$ cat src/rtl/permute_sequencer_if.sv
// Control/address bundle between the permute sequencer and its datapath/controller.
// The master drives the run request; the slave (the sequencer) drives addressing and status.
interface permute_sequencer_if #(
    parameter int SLICES = 64,
    parameter int LANES  = 25,
    parameter int RW     = 5
);
    localparam int AW = $clog2(SLICES);
    localparam int LW = $clog2(LANES);

    logic          start_i;
    logic [RW-1:0] num_rounds_i;
    logic          ld_fr_o;
    logic          en_fw_o;
    logic [AW-1:0] slice_addr_o;
    logic [LW-1:0] lane_idx_o;
    logic [RW-1:0] round_idx_o;
    logic          busy_o;
    logic          ready_o;

    modport master (
        output start_i, num_rounds_i,
        input  ld_fr_o, en_fw_o, slice_addr_o, lane_idx_o, round_idx_o, busy_o, ready_o
    );

    modport slave (
        input  start_i, num_rounds_i,
        output ld_fr_o, en_fw_o, slice_addr_o, lane_idx_o, round_idx_o, busy_o, ready_o
    );
endinterface

$ cat src/rtl/permute_sequencer.sv
// Multi-round permute sequencer: per slice, RD_LAT read-load cycles then LANES write cycles,
// repeated over all slices for each round, ending with a one-cycle ready pulse.
module permute_sequencer #(
    parameter int SLICES = 64,
    parameter int LANES  = 25,
    parameter int RD_LAT = 2,
    parameter int RW     = 5
) (
    input  logic               clk,
    input  logic               rst,
    permute_sequencer_if.slave bus
);
    localparam int AW = $clog2(SLICES);
    localparam int LW = $clog2(LANES);
    localparam int CW = (RD_LAT > 1) ? $clog2(RD_LAT) : 1;

    typedef enum logic [2:0] {
        S_IDLE = 3'd0,
        S_ARM  = 3'd1,
        S_READ = 3'd2,
        S_CALC = 3'd3,
        S_DONE = 3'd4
    } state_e;

    state_e        state_q, state_d;
    logic [AW-1:0] slice_q, slice_d;
    logic [LW-1:0] lane_q, lane_d;
    logic [RW-1:0] round_q, round_d;
    logic [RW-1:0] rounds_q, rounds_d;
    logic [CW-1:0] rd_q, rd_d;

    logic last_lane, last_slice, last_round;

    assign last_lane  = (lane_q == LW'(LANES - 1));
    assign last_slice = (slice_q == AW'(SLICES - 1));
    assign last_round = (round_q == rounds_q - RW'(1));

    // NOTE: sequential state uses non-blocking assignments so every register samples pre-edge values.
    always_ff @(posedge clk or negedge rst) begin
        if (!rst) begin
            state_q  <= S_IDLE;
            slice_q  <= '0;
            lane_q   <= '0;
            round_q  <= '0;
            rounds_q <= '0;
            rd_q     <= '0;
        end else begin
            state_q  <= state_d;
            slice_q  <= slice_d;
            lane_q   <= lane_d;
            round_q  <= round_d;
            rounds_q <= rounds_d;
            rd_q     <= rd_d;
        end
    end

    // NOTE: every next-state variable gets a default first, so no path can infer a latch.
    always_comb begin
        state_d  = state_q;
        slice_d  = slice_q;
        lane_d   = lane_q;
        round_d  = round_q;
        rounds_d = rounds_q;
        rd_d     = rd_q;
        case (state_q)
            S_IDLE: begin
                if (bus.start_i) begin
                    state_d  = S_ARM;
                    rounds_d = (bus.num_rounds_i == '0) ? RW'(1) : bus.num_rounds_i;
                    slice_d  = '0;
                    round_d  = '0;
                    lane_d   = '0;
                    rd_d     = '0;
                end
            end
            S_ARM: begin
                if (!bus.start_i) begin
                    state_d = S_READ;
                    rd_d    = '0;
                    lane_d  = '0;
                end
            end
            S_READ: begin
                if (rd_q == CW'(RD_LAT - 1)) begin
                    state_d = S_CALC;
                    lane_d  = '0;
                end else begin
                    rd_d = rd_q + CW'(1);
                end
            end
            S_CALC: begin
                if (!last_lane) begin
                    lane_d = lane_q + LW'(1);
                end else if (!last_slice) begin
                    state_d = S_READ;
                    slice_d = slice_q + AW'(1);
                    rd_d    = '0;
                    lane_d  = '0;
                end else if (!last_round) begin
                    state_d = S_READ;
                    slice_d = '0;
                    round_d = round_q + RW'(1);
                    rd_d    = '0;
                    lane_d  = '0;
                end else begin
                    state_d = S_DONE;
                end
            end
            S_DONE: begin
                // Final addresses stay visible during DONE and clear as IDLE is entered.
                state_d = S_IDLE;
                slice_d = '0;
                round_d = '0;
                lane_d  = '0;
                rd_d    = '0;
            end
            default: begin
                state_d = S_IDLE;
                slice_d = '0;
                round_d = '0;
                lane_d  = '0;
                rd_d    = '0;
            end
        endcase
    end

    logic          ld_fr, en_fw, busy, ready;
    logic [AW-1:0] slice_addr;
    logic [LW-1:0] lane_idx;
    logic [RW-1:0] round_idx;

    // Moore decode; IDLE and any illegal encoding keep every output at zero.
    always_comb begin
        ld_fr      = 1'b0;
        en_fw      = 1'b0;
        busy       = 1'b0;
        ready      = 1'b0;
        slice_addr = '0;
        lane_idx   = '0;
        round_idx  = '0;
        case (state_q)
            S_ARM: begin
                busy       = 1'b1;
                slice_addr = slice_q;
                round_idx  = round_q;
            end
            S_READ: begin
                ld_fr      = 1'b1;
                busy       = 1'b1;
                slice_addr = slice_q;
                round_idx  = round_q;
            end
            S_CALC: begin
                en_fw      = 1'b1;
                busy       = 1'b1;
                slice_addr = slice_q;
                lane_idx   = lane_q;
                round_idx  = round_q;
            end
            S_DONE: begin
                ready      = 1'b1;
                slice_addr = slice_q;
                round_idx  = round_q;
            end
            default: ;
        endcase
    end

    assign bus.ld_fr_o      = ld_fr;
    assign bus.en_fw_o      = en_fw;
    assign bus.busy_o       = busy;
    assign bus.ready_o      = ready;
    assign bus.slice_addr_o = slice_addr;
    assign bus.lane_idx_o   = lane_idx;
    assign bus.round_idx_o  = round_idx;
endmodule

$ cat src/flat_wrapper.sv
// flat-port wrapper written by rule: the top's interface ports become plain ports
module permute_sequencer_flat 
#(
    parameter int SLICES = 64,
    parameter int LANES  = 25,
    parameter int RD_LAT = 2,
    parameter int RW     = 5
)
  (clk, rst, bus_start_i, bus_num_rounds_i, bus_ld_fr_o, bus_en_fw_o, bus_slice_addr_o, bus_lane_idx_o, bus_round_idx_o, bus_busy_o, bus_ready_o);
  permute_sequencer_if #(.SLICES(SLICES), .LANES(LANES), .RW(RW)) bus_i ();
  input  logic clk;
  input  logic rst;
  input wire logic [$bits(bus_i.start_i)-1:0] bus_start_i;
  input wire logic [$bits(bus_i.num_rounds_i)-1:0] bus_num_rounds_i;
  output wire logic [$bits(bus_i.ld_fr_o)-1:0] bus_ld_fr_o;
  output wire logic [$bits(bus_i.en_fw_o)-1:0] bus_en_fw_o;
  output wire logic [$bits(bus_i.slice_addr_o)-1:0] bus_slice_addr_o;
  output wire logic [$bits(bus_i.lane_idx_o)-1:0] bus_lane_idx_o;
  output wire logic [$bits(bus_i.round_idx_o)-1:0] bus_round_idx_o;
  output wire logic [$bits(bus_i.busy_o)-1:0] bus_busy_o;
  output wire logic [$bits(bus_i.ready_o)-1:0] bus_ready_o;
  assign bus_i.start_i = bus_start_i;
  assign bus_i.num_rounds_i = bus_num_rounds_i;
  assign bus_ld_fr_o = bus_i.ld_fr_o;
  assign bus_en_fw_o = bus_i.en_fw_o;
  assign bus_slice_addr_o = bus_i.slice_addr_o;
  assign bus_lane_idx_o = bus_i.lane_idx_o;
  assign bus_round_idx_o = bus_i.round_idx_o;
  assign bus_busy_o = bus_i.busy_o;
  assign bus_ready_o = bus_i.ready_o;
  permute_sequencer #(.SLICES(SLICES), .LANES(LANES), .RD_LAT(RD_LAT), .RW(RW)) u_core (.clk(clk), .rst(rst), .bus(bus_i));
endmodule
$ cat config.mk
export PLATFORM = ihp-sg13g2
export DESIGN_NAME = permute_sequencer_flat
export DESIGN_NICKNAME = d
export VERILOG_FILES = /design/src/rtl/permute_sequencer_if.sv /design/src/rtl/permute_sequencer.sv /design/src/flat_wrapper.sv
export SDC_FILE = /design/constraint.sdc
export NUM_CORES = 1
export LEC_CHECK = 0
export BUFFER_PORTS_ARGS = -buffer_cell sg13g2_buf_2
export CORE_MARGIN = 20
export CORE_UTILIZATION = 61
export DETAILED_ROUTE_END_ITERATION = 8
export GPL_ROUTABILITY_DRIVEN = 0
export PLACE_DENSITY = 0.87
export SKIP_CTS_REPAIR_TIMING = 1
export SYNTH_ARGS = -nofsm -noshare
export SYNTH_HDL_FRONTEND = slang
export SYNTH_SLANG_ARGS = --single-unit
export TNS_END_PERCENT = 1
$ cat constraint.sdc
create_clock -name clk -period 1.9 [get_ports clk]
set_input_delay 0.095 -clock clk [delete_from_list [all_inputs] [get_ports clk]]
set_output_delay 0.095 -clock clk [all_outputs]
set_load 0.02 [all_outputs]
# Yosys cells after proc, flatten, opt, wreduce, memory -nomap -nowiden
# Index checks and enable logic that the tools add are counted.
[word_totals]
out_inout_bits = 20
ff_bits = 25
[classes]
n_reduce_logical = 11
muxes = 38
addsub = 5
n_bitwise = 1
n_eq_ne = 15
[op_table]
columns = ["op", "count"]
rows = [
  ["2-to-1 mux 5 bit", 12],
  ["2-to-1 mux 6 bit", 5],
  ["one-hot mux 5 bit (4 select lines)", 1],
  ["2-to-1 mux 3 bit", 6],
  ["one-hot mux 6 bit (3 select lines)", 1],
  ["AND reduction 4 bit", 4],
  ["one-hot mux 5 bit (3 select lines)", 1],
  ["one-hot mux 3 bit (4 select lines)", 1],
  ["adder 5 x 1 -> 5 bit (second input constant)", 2],
  ["2-to-1 mux 1 bit", 10],
  ["adder 6 x 1 -> 6 bit (second input constant)", 1],
  ["== test 3 x 2 -> 1 bit (second input constant)", 2],
  ["== test 6 bit (second input constant)", 1],
  ["!= test 2 x 1 -> 1 bit (second input constant)", 3],
  ["!= test 2 bit (second input constant)", 3],
  ["== test 5 bit", 1],
  ["== test 5 bit (second input constant)", 1],
  ["logical NOT 5 bit", 1],
  ["AND reduction 5 bit", 1],
  ["subtractor 5 x 1 -> 5 bit (second input constant)", 1],
  ["!= test 4 bit (second input constant)", 1],
  ["one-hot mux 1 bit (4 select lines)", 1],
  ["OR reduction 4 bit", 1],
  ["== test 3 x 1 -> 1 bit (second input constant)", 1],
  ["8 further kinds", 8],
]

# Logic depth before layout (Yosys ltp)
# Gate-level depths: netlist of run 1.
[depth]
depth_word = 6
depth_mapped = 8
mapped_depth_nobuf = 7

# Worst setup path after synthesis of run 1
# No wires, ideal clock.
[synth_path]
path_type = "register to register"
startpoint = "reg u_core.rounds_q[2]"
endpoint = "reg u_core.round_q[4]"
period_less_slack_ns = 1.159
required_ns = 1.778
setup_slack_ns = 0.741
setup_ns = 0.122
stages_incl_launch_ff = 8
path_buffers = 1
t_arrival_ns = 1.038
cell_sequence = "dfrbpq_1 -> xnor2_1 -> and2_1 -> a221oi_1 -> o21ai_1 -> buf_2 -> nor3_2 -> mux2_1"
[synth_via]
elab_chain_len = 4
[synth_rtl]
columns = ["item", "line_no", "text"]
rows = [
  ["start: declaration", "permute_sequencer.sv:29", "logic [RW-1:0] rounds_q, rounds_d;"],
  ["start signal: assignment", "permute_sequencer.sv:52", "rounds_q <= rounds_d;"],
  ["subtractor 5 x 1 -> 5 bit", "permute_sequencer.sv:36", "assign last_round = (round_q == rounds_q - RW'(1));"],
  ["== test 5 bit", "permute_sequencer.sv:36", ""],
  ["!= test 2 bit (no source line)", "n/a", ""],
  ["AND reduction 5 bit (no source line)", "n/a", ""],
  ["end signal: assignment", "permute_sequencer.sv:51", "round_q <= round_d;"],
  ["end: declaration", "permute_sequencer.sv:28", "logic [RW-1:0] round_q, round_d;"],
]
# No other way between the ends.
# A chain may end at the register's enable or synchronous reset.

# Final worst setup path of run 1
[layout_path]
startpoint = "reg u_core.state_q[1]"
endpoint = "out bus_lane_idx_o[1]"
[layout_via]
elab_chain_len = 2
[layout_rtl]
columns = ["item", "line_no", "text"]
rows = [
  ["start: declaration", "permute_sequencer.sv:25", "state_e state_q, state_d;"],
  ["start signal: assignment", "permute_sequencer.sv:48", "state_q <= state_d;"],
  ["== test 3 x 2 -> 1 bit", "permute_sequencer.sv:141", "case (state_q)"],
  ["2-to-1 mux 5 bit", "permute_sequencer.sv:141", ""],
  ["end: declaration", "flat_wrapper.sv:18", "output wire logic [$bits(bus_i.lane_idx_o)-1:0] bus_lane_idx_o;"],
]
# No other way between the ends.

==> impl_results.md, run 1 <==
- Max-fanout violation count: 0
- Most numerous cell in the Yosys netlist: dfrbpq_1
- Data arrival, critical path: 1490 ps
- Vias: 1487
- RSZ-0062 raised after global routing: no
- Synth cell count leaders: 25 x dfrbpq_1, 23 x and2_1, 17 x a21oi_1, 17 x nor2_1, 17 x o21ai_1
- Max Clk Rate: 631 MHz
- Min Hold Slack: 82.2 ps
- Max Used Layer: Metal5
- CP cell instances: and2_1 > nand2b_1 > inv_1 > buf_1 > and2_1 > buf_2
- Grt ovf: 0
- Row count: 17
- Layout cell share with drive strength beyond 1: 17.1%
- Leakage: 93.8 nW
- Worst IR Drop VDD: 2920 uV
- CTS Buf Count: 5
- WS Path Type: reg -> out
- Syn Inst Count: 191
- Worst Setup Start Kind: flop
- Die Area: 11700 um^2
- Total track usage: 6.44%
- Worst slew margin: 84.8%
- Max_cap viols: 0
- Top_reg_cell synth: dfrbpq_1
- Drt wl/cell: 23.6 um
- Final worst path period share: 83.4%
- Pwr/cell area: 270 nW/um^2
- Initial DRC Count: 164
- Largest net degree at the start of global routing: 9
- First-pass GRT wire length: 8700 um
- Max incr delay on CP: 260 ps
- Total Neg Setup Slack: 0 ps
- Netlist cell types: 32
- Largest cells by area after synthesis: dfrbpq_1 43%, and2_1 7.4%, a21oi_1 5.4%, o21ai_1 5.4%, nor2_1 4.4%
- TritonCTS clock tree: built
- Slowest CP cell: dfrbpq_1
- Area leader, netlist: dfrbpq_1
- P&R area growth vs syn: 10.7%
- Routed Metal2 length: 2920 um
- Setup Skew: 8.23 ps
- Starting Density: 65.1%
- Clock tree buffer depth: 2
- Via-per-instance ratio: 6.52
- Most used cell, CP: and2_1
- #FFs+latches synth: 25
- Synth top area share: 43.2%
- Top Ports: 28
- Initial antenna violation count: 0
- TritonCTS Sinks: 25
- Nets@finish: 235
- Number of diodes: 0
- Pre-Repair DR Iteration Count: 4
- Least-Margin Pin Slew: 382 ps
- Synth warn: 1
- Shortest period the worst path allows: 1580 ps
- Die Span Y: 108 um
- Metal3 WL: 2140 um
- Die X: 108 um
- Synthesized area: 2830 um^2
- CTS clock-pin slew for the worst setup and hold paths: 80 ps
- DR DRC count: 0
- ANT nets after route: 0
- Well Taps: 0
- Number of port buffers: 27
- Root Buffer: buf_2
- Critical path required time: 1800 ps
- Metal4 Wirelength: 302 um
- Worst skew pair latency: 210 ps
- Setup violators final: 0
- Final Max Slew Viols: 0
- Register area share after synthesis: 43.2%
- Core Area: 4350 um^2
- Max FO, Critical Path: 8
- Final hold violation count: 0
- Fillers: 203
- CP endpoint kind: output port
- Outcome: finished, final reports clean
- HP Class: in -> reg
- Vias in the first global route: 1390
- Syn Nets: 199
- Routed WL: 5380 um
- Detailed Place HPWL: 4190 um
- Syn Area/Cell: 14.8 um^2
- H-Tree Depth: 2
## cells in the final DEF (no fill, tap or decap), types with 2 or more instances in the layout
| master | netlist | layout |
|---|---|---|
| a221oi_1 | 2 | 2 |
| a21oi_1 | 17 | 17 |
| nand2_1 | 9 | 9 |
| nand2b_1 | 6 | 6 |
| or4_1 | 2 | 2 |
| inv_1 | 9 | 12 |
| mux2_1 | 4 | 4 |
| a21oi_2 | 2 | 2 |
| buf_1 | 3 | 9 |
| nor4_1 | 5 | 5 |
| nor3_1 | 7 | 7 |
| nor3_2 | 2 | 2 |
| nor2b_1 | 6 | 6 |
| o21ai_1 | 17 | 17 |
| buf_2 | 2 | 32 |
| and2_1 | 23 | 23 |
| a21o_1 | 2 | 2 |
| or3_1 | 2 | 2 |
| nand3_1 | 11 | 11 |
| and3_1 | 2 | 2 |
| nor2_1 | 17 | 17 |
| nand4_1 | 4 | 4 |
| dfrbpq_1 | 25 | 25 |
| xnor2_1 | 3 | 3 |
## logic make-up (layout without fill, tap and decap cells)
group	after synthesis	after routing	share of synthesized area, %
AO/OA/AOI/OAI	41	41	14.2
multiplexers	5	5	3.27
XOR/XNOR	4	4	2.05
flip-flops	25	25	43.2
AND/OR/NAND/NOR	100	100	33.1
buffers and inverters	16	53	4.16
## registers in the layout, indices dropped and copies added, names as in the netlist
signal and count:
u_core.slice_q 6, u_core.lane_q 5, u_core.round_q 5, u_core.rounds_q 5
u_core.state_q 3, u_core.rd_q 1
## layer usage
metal   global-route usage [%]  vias to the layer above
Metal1                       -                      759
Metal2                    18.8                      662
Metal3                    8.31                       64
Metal4                       0                        2
Metal5                  0.0915                        -
## power breakdown
part | switching (W) | total, W | internal [W]
combinational | 0.0000100 | 0.0000148 | 0.00000474
clock | 0.000111 | 0.000169 | 0.0000577
sequential | 0 | 0.000665 | 0.000665
total | 0.000121 | 0.000848 | 0.000727
## final timing paths
check	from	endpoint	slack, ps	cells after the start
worst max-delay path	u_core.state_q[1]	bus_lane_idx_o[1]	320	6
worst min-delay path	bus_num_rounds_i[0]	u_core.rounds_q[0]	80	3
worst max register to register	u_core.round_q[0]	u_core.round_q[0]	470	7
worst min register to register	u_core.slice_q[5]	u_core.slice_q[5]	330	2
max in group asynchronous	rst	u_core.rounds_q[4]	1230	3
min in group asynchronous	rst	u_core.slice_q[0]	120	1
## worst max-delay path: cells and delay by family (launching register included)
kind,cells,cell delay [ps]
simple gates,3,480
flops,1,260
buf+inv,3,550
## final cells by class
type / instances / area, um^2 / area share (%)
clock buffers: 5 / 45.4 / 1.45
clock inverters: 3 / 16.3 / 0.521
inverters: 9 / 49.0 / 1.56
multi-input cells: 150 / 1490 / 47.5
flip-flops and latches: 25 / 1220 / 39.1
repair buffers: 36 / 310 / 9.90
## stage by stage
step	util (%)	worst slack, ps	power (W)	std cells	instance area [um^2]
after CTS	72.1	323	0.000852	228	3140
after floorplan	-	741	0.000679	191	2830
after detailed placement	70.7	545	0.000693	220	3070
after global routing	72.1	191	0.000874	228	3140
final	72.1	316	0.000848	228	3140
after global placement	70.7	559	0.000692	220	3070
Note: power is estimated with default switching activity, not from simulation.
==> run 2, diff against run 1 <==
--- a/config.mk
+++ b/config.mk
@@ -7,10 +7,10 @@
 export LEC_CHECK = 0
 export BUFFER_PORTS_ARGS = -buffer_cell sg13g2_buf_2
 export CORE_MARGIN = 20
-export CORE_UTILIZATION = 61
+export CORE_UTILIZATION = 57
 export DETAILED_ROUTE_END_ITERATION = 8
 export GPL_ROUTABILITY_DRIVEN = 0
-export PLACE_DENSITY = 0.87
+export PLACE_DENSITY = 0.82
 export SKIP_CTS_REPAIR_TIMING = 1
 export SYNTH_ARGS = -nofsm -noshare
 export SYNTH_HDL_FRONTEND = slang
==> constraint.sdc (replaced) <==
create_clock -name clk -period 1.6 [get_ports clk]
set_input_delay 0.08 -clock clk [delete_from_list [all_inputs] [get_ports clk]]
set_output_delay 0.08 -clock clk [all_outputs]
set_load 0.02 [all_outputs]
==> impl_results.md, run 2 (synthesized netlist as in run 1, its figures left out) <==
- Row count: 17 (unchanged)
- WS Path Type: reg -> reg
- Leakage: 99.8 nW (+6.4%)
- Data arrival, critical path: 1520 ps (+30 ps)
- Starting Density: 62.9% (-2.2 points)
- P&R area growth vs syn: 12.9%
- Initial DRC Count: 176 (+7.3%)
- Critical path required time: 1670 ps (-130 ps)
- Nets@finish: 238 (+1.3%)
- Most frequent cells in the layout: 27 x buf_2, 25 x dfrbpq_1, 23 x and2_1, 17 x o21ai_1, 17 x a21oi_1
- Max FO, Critical Path: 7 (-1)
- TritonCTS Sinks: 25 (unchanged)
- Sw Ratio: 14.8% (+0.58 points)
- Initial antenna violation count: 0 (unchanged)
- NetSw: 0.000161 W (+33%)
- Setup Skew: 4.62 ps (-3.61 ps)
- Worst IR Drop VDD: 5520 uV (+89%)
- Die X: 110 um (+2.2%)
- Max-fanout violation count: 0 (unchanged)
- Setup violators final: 0 (unchanged)
- Die Area: 12200 um^2 (+4.4%)
- Final Max Slew Viols: 0 (unchanged)
- Flop pwr share: 73.4% (-5.0 points)
- Biggest register: u_core.slice_q
- Drt wl/cell: 23.8 um (+0.97%)
- Grt ovf: 0 (unchanged)
- Worst skew pair latency: 200 ps (about the same)
- Layout cell share with drive strength beyond 1: 17.7% (+0.64 points)
- Combinational group share of total power: 1.6% (about the same)
- Max reg flops: 6 (unchanged)
- Final hold violation count: 0 (unchanged)
- DR DRC count: 0 (unchanged)
- Die Span Y: 110 um (+2.2%)
- TritonCTS clock tree: built
- Pwr/cell area: 338 nW/um^2 (+25%)
- H-Tree Depth: 2 (unchanged)
- Number of diodes: 0 (unchanged)
- Clock share of power: 25.0% (+5.1 points)
- Top Ports: 28 (unchanged)
- Fillers: 224 (+10%)
- Max_cap viols: 0 (unchanged)
- First-pass GRT wire length: 8820 um (+1.4%)
- Vias: 1536 (+3.3%)
- HP Class: in -> reg
- Vias in the first global route: 1460 (+5.0%)
- Via-per-instance ratio: 6.65 (+2.0%)
- Shortest period the worst path allows: 1450 ps
- Max Clk Rate: 691 MHz
- Commonest non-fill, non-tap cell in the layout: buf_2
- Outcome: finished, final reports clean
- Final worst path period share: 90.4%
- Total Neg Setup Slack: 0 ps (unchanged)
- Pre-Repair DR Iteration Count: 4 (unchanged)
- Root Buffer: buf_4
- Number of port buffers: 27 (unchanged)
- Detailed Place HPWL: 4310 um (+2.9%)
- Worst slew margin: 87.5% (+2.7 points)
- CP cell instances: inv_1 > nor4_1 > a221oi_1 > o21ai_1 > buf_1 > a21oi_1 > o21ai_1
- RSZ-0062 raised after global routing: no
- Routed Metal2 length: 2940 um (+0.72%)
- Min Hold Slack: 64.6 ps (-17.6 ps)
- Slowest CP cell: dfrbpq_1
- Metal3 WL: 2300 um (+7.6%)
- Pint: 0.000921 W (+27%)
- Core Area: 4500 um^2 (+3.5%)
- Routed WL: 5510 um (+2.3%)
- Least-Margin Pin Slew: 314 ps (-68.6 ps)
- CP top delay family: compound AO/OA/AOI/OAI gates
- CP endpoint kind: flop
- CP bufs+invs: 2 (-1)
- CTS clock-pin slew for the worst setup and hold paths: 50 ps (-30 ps)
- Total track usage: 6.36% (-0.081 points)
- Clock tree buffer depth: 2 (unchanged)
- CTS Buf Count: 5 (unchanged)
- Largest net degree at the start of global routing: 9 (unchanged)
- ANT nets after route: 0 (unchanged)
- Worst Setup Start Kind: flop
- Well Taps: 0 (unchanged)
- Metal4 Wirelength: 272 um (-9.9%)
- Max incr delay on CP: 260 ps (about the same)
- Most used cell, CP: o21ai_1
run 2: changes by cell type in the layout (fill, tap and decap cells not counted):
cell    change
buf_4       +5
buf_1       +3
buf_2       -5
nor2_1      -1
nor4_2      +1
nor4_1      -1
nor2_2      +1
run 2: final cells by class:
cell class                 count  area (um^2)  area share [%]
sequential                    25         1220            38.3
inverter                       9         49.0            1.53
timing repair buffer          39          332            10.4
multi-input combinational    150         1500            47.0
clock buffer                   5         72.6            2.27
clock inverter                 3         16.3           0.510
run 2: final timing paths:
| check | start | endpoint | slack (ps) | cells after the start |
|---|---|---|---|---|
| setup / recovery | u_core.rounds_q[0] | u_core.round_q[0] | 150 | 7 |
| setup reg to reg | u_core.rounds_q[0] | u_core.round_q[0] | 150 | 7 |
| hold reg to reg | u_core.slice_q[5] | u_core.slice_q[5] | 300 | 2 |
| max in group asynchronous | rst | u_core.round_q[0] | 1000 | 3 |
| hold / removal | bus_num_rounds_i[0] | u_core.rounds_q[0] | 60 | 3 |
| min in group asynchronous | rst | u_core.lane_q[0] | 100 | 1 |
run 2: power groups by stage:
stage                     Sequential, W  Clock, W  Combinational, W
after CTS                      0.000794  0.000273         0.0000174
after global placement         0.000805         0         0.0000167
after global routing           0.000793  0.000297         0.0000191
after floorplan                0.000806         0       0.000000239
final                          0.000794  0.000270         0.0000173
after detailed placement       0.000805         0         0.0000174
run 2: stage by stage:
| step | setup slack (ps) | area, um^2 | power (W) | utilization [%] | instances |
|---|---|---|---|---|---|
| after floorplan | 441 | 2830 | 0.000806 | - | 191 |
| after global placement | 327 | 3100 | 0.000822 | 68.7 | 223 |
| after detailed placement | 173 | 3100 | 0.000823 | 68.7 | 223 |
| after CTS | 119 | 3180 | 0.00109 | 70.7 | 231 |
| after global routing | 76.7 | 3200 | 0.00111 | 71.0 | 231 |
| final | 153 | 3200 | 0.00108 | 71.0 | 231 |
run 2: worst min-delay path, cell delays in order:
cell,delay (ps)
buf_2,50
nor3_1,40
a21oi_1,40
run 2: routing by layer:
metal | track usage (%) | share of wire [%]
Metal2 | 17.0 | 53
Metal3 | 9.24 | 42
Metal4 | 0.275 | 4.9
Metal5 | 0 | 0
==> run 3, diff against run 2 <==
--- a/config.mk
+++ b/config.mk
@@ -5,12 +5,13 @@
 export SDC_FILE = /design/constraint.sdc
 export NUM_CORES = 1
 export LEC_CHECK = 0
+export ABC_AREA = 1
 export BUFFER_PORTS_ARGS = -buffer_cell sg13g2_buf_2
 export CORE_MARGIN = 20
-export CORE_UTILIZATION = 57
+export CORE_UTILIZATION = 56
 export DETAILED_ROUTE_END_ITERATION = 8
 export GPL_ROUTABILITY_DRIVEN = 0
-export PLACE_DENSITY = 0.82
+export PLACE_DENSITY = 0.8
 export SKIP_CTS_REPAIR_TIMING = 1
 export SYNTH_ARGS = -nofsm -noshare
 export SYNTH_HDL_FRONTEND = slang
==> impl_results.md, run 3 <==
- FF-to-FF End: u_core.round_q[1]
- Initial DRC Count: 81 (-54%)
- Total track usage: 6.04% (-0.32 points)
- Routed WL: 5200 um (-5.6%)
- Outcome: finished, final reports clean
- Netlist cell types: 26 (-19%)
- Fillers: 242 (+8.0%)
- Most frequent cells in the layout: 53 x nand2_1, 31 x nor2_1, 28 x inv_1, 28 x buf_2, 25 x dfrbpq_1
- Metal3 WL: 2060 um (-10%)
- Die X: 111 um (about the same)
- Die Area: 12200 um^2 (about the same)
- Via-per-instance ratio: 5.71 (-14%)
- Row count: 17 (unchanged)
- Root Buffer: buf_4
- Largest cells by area after synthesis: dfrbpq_1 44%, nand2_1 14%, nor2_1 8.1%, o21ai_1 6.8%, inv_1 4.9%
- Leakage: 98.7 nW (-1.0%)
- CTS clock-pin slew for the worst setup and hold paths: 50 ps (about the same)
- Commonest non-fill, non-tap cell in the layout: nand2_1
- Worst hold start: bus_num_rounds_i[2]
- Slowest CP cell: dfrbpq_1
- Clock tree buffer depth: 2 (unchanged)
- Synth top area share: 44.0% (+0.76 points)
- H-Tree Depth: 2 (unchanged)
- Setup Skew: 5.56 ps (+0.936 ps)
- ANT nets after route: 0 (unchanged)
- Top Ports: 28 (unchanged)
- Nets@finish: 261 (+9.7%)
- Layout cell share with drive strength beyond 1: 17.3% (-0.43 points)
- RSZ-0062 raised after global routing: no
- First-pass GRT wire length: 8310 um (-5.8%)
- Biggest register: u_core.slice_q
- Synth warn: 1 (unchanged)
- Syn Inst Count: 214 (+12%)
- CTS Buf Count: 5 (unchanged)
- Max_cap viols: 0 (unchanged)
- Number of diodes: 0 (unchanged)
- Hold EP: u_core.rounds_q[2]
- Top_reg_cell synth: dfrbpq_1
- CP endpoint kind: flop
- Starting Density: 61.8% (-1.1 points)
- Synth cell count leaders: 53 x nand2_1, 31 x nor2_1, 25 x dfrbpq_1, 25 x inv_1, 21 x o21ai_1
- CP cell instances: nand3_1 > o21ai_1 > nand2_2 > a21oi_2 > nand2_2 > nor2_2 > nand2_2 > buf_1 > o21ai_1
- Die Span Y: 111 um (about the same)
- Most numerous cell in the Yosys netlist: nand2_1
- Number of port buffers: 27 (unchanged)
- P&R area growth vs syn: 12.5%
- Worst skew pair latency: 200 ps (about the same)
- Syn Area/Cell: 13.0 um^2 (-12%)
- Setup violators final: 0 (unchanged)
- Area leader, netlist: dfrbpq_1
- Least-Margin Pin Slew: 303 ps (-10.8 ps)
- TritonCTS clock tree: built
- Well Taps: 0 (unchanged)
- HP Class: in -> reg
- Core Area: 4500 um^2 (unchanged)
- R2R depth: 9 (+2)
- Reg2reg start: u_core.lane_q[4]
- Detailed Place HPWL: 4140 um (-3.8%)
- Shortest period the worst path allows: 1430 ps (-14.9 ps)
- Routed Metal2 length: 2920 um (-0.58%)
- Worst Setup Start Kind: flop
- #FFs+latches synth: 25 (unchanged)
- Final worst path period share: 89.5% (-0.93 points)
- Vias in the first global route: 1418 (-2.9%)
- Syn Nets: 222 (+12%)
- Drt wl/cell: 20.5 um (-14%)
- TritonCTS Sinks: 25 (unchanged)
- Worst IR Drop VDD: 5180 uV (-6.1%)
- Max reg flops: 6 (unchanged)
- Hold Path Depth: 3 (unchanged)
- Metal4 Wirelength: 216 um (-21%)
- Final Max Slew Viols: 0 (unchanged)
- Register area share after synthesis: 44.0% (+0.76 points)
- Grt ovf: 0 (unchanged)
- Largest net degree at the start of global routing: 9 (unchanged)
- Final hold violation count: 0 (unchanged)
- Place WS: 128 ps (-44.5 ps)
- Max incr delay on CP: 230 ps (-30 ps)
- Vias: 1451 (-5.5%)
- Critical path required time: 1660 ps (about the same)
- Initial antenna violation count: 0 (unchanged)
- Synthesized area: 2780 um^2 (-1.7%)
- Worst slew margin: 87.9% (+0.43 points)
- WS Path Type: reg -> reg
- Worst setup margin: 168 ps (+14.9 ps)
- DR DRC count: 0 (unchanged)
- Total Neg Setup Slack: 0 ps (unchanged)
- Max FO, Critical Path: 8 (+1)
- Data arrival, critical path: 1490 ps (-30 ps)
- Most used cell, CP: nand2_2
- Reg-to-reg setup timing slack: 170 ps (about the same)
- Max-fanout violation count: 0 (unchanged)
- Max Clk Rate: 698 MHz (+1.0%)
- Pwr/cell area: 757 nW/um^2 (+120%)
- Pre-Repair DR Iteration Count: 4 (unchanged)
[run 3: changes by cell type after synthesis, sizes merged, moves of 6 or more]
cell   previous run  this run
nand2             9        57
and2             23         3
inv               9        27
nor2             17        34
a21oi            19        10
nor4              6         0
[run 3: kinds of logic (layout without fill, tap and decap cells)]
logic type | after synthesis | after routing | synth area share, %
AOI/OAI and AO/OA | 31 | 31 | 10.3
xor gates and xnor gates | 6 | 6 | 3.13
buffers and inverters | 32 | 72 | 7.69
DFF | 25 | 25 | 44.0
muxes | 1 | 1 | 0.652
and+or+nand+nor | 119 | 119 | 34.2
[run 3: worst max path at each step]
stage                 startpoint                end  slack, ps
6_report        u_core.lane_q[4]  u_core.round_q[1]        170
5_1_grt         u_core.lane_q[4]  u_core.round_q[1]         20
3_5_place_dp   u_core.round_q[1]  u_core.slice_q[3]        130
2_1_floorplan   u_core.lane_q[4]  u_core.round_q[0]        470
3_3_place_gp    u_core.lane_q[4]  u_core.round_q[3]        260
4_1_cts        u_core.round_q[1]  u_core.slice_q[3]        110
[run 3: critical path, delay by kind of cell (launching register included)]
family	cells	cell delay [ps]
AND/OR/NAND/NOR	5	480
AO/OA/AOI/OAI	3	440
flip-flops	1	230
buffers and inverters	1	150
[run 3: stage by stage]
stage               util [%]  cells  total power [W]  hold WS, ps  instance area, um^2
CTS                     69.4    253          0.00238         54.0                 3120
detailed placement      67.4    245          0.00212          268                 3040
global placement        67.4    245          0.00206          267                 3040
global route            69.5    254          0.00253         58.4                 3130
floorplan                  -    214          0.00188          177                 2780
finish                  69.5    254          0.00237         60.7                 3130
[run 3: where the power goes]
group	switching [W]	internal (W)
Clock	0.000144	0.000121
Combinational	0.000588	0.000318
Sequential	0.000102	0.00110
Total	0.000833	0.00154
[run 3: layout make-up]
type                    instances  area, um^2  area share [%]
multi-input cells             157        1340            42.9
clock buffers                   5        72.6            2.32
clock inverters                 3        16.3           0.521
inverters                      27         154            4.92
flip-flops and latches         25        1220            39.1
repair buffers                 37         319            10.2
[run 3: layer usage]
metal	share of wire, %	global-route usage, %
Metal2	56	16.2
Metal4	4.2	0
Metal5	0	0
Metal3	40	8.86
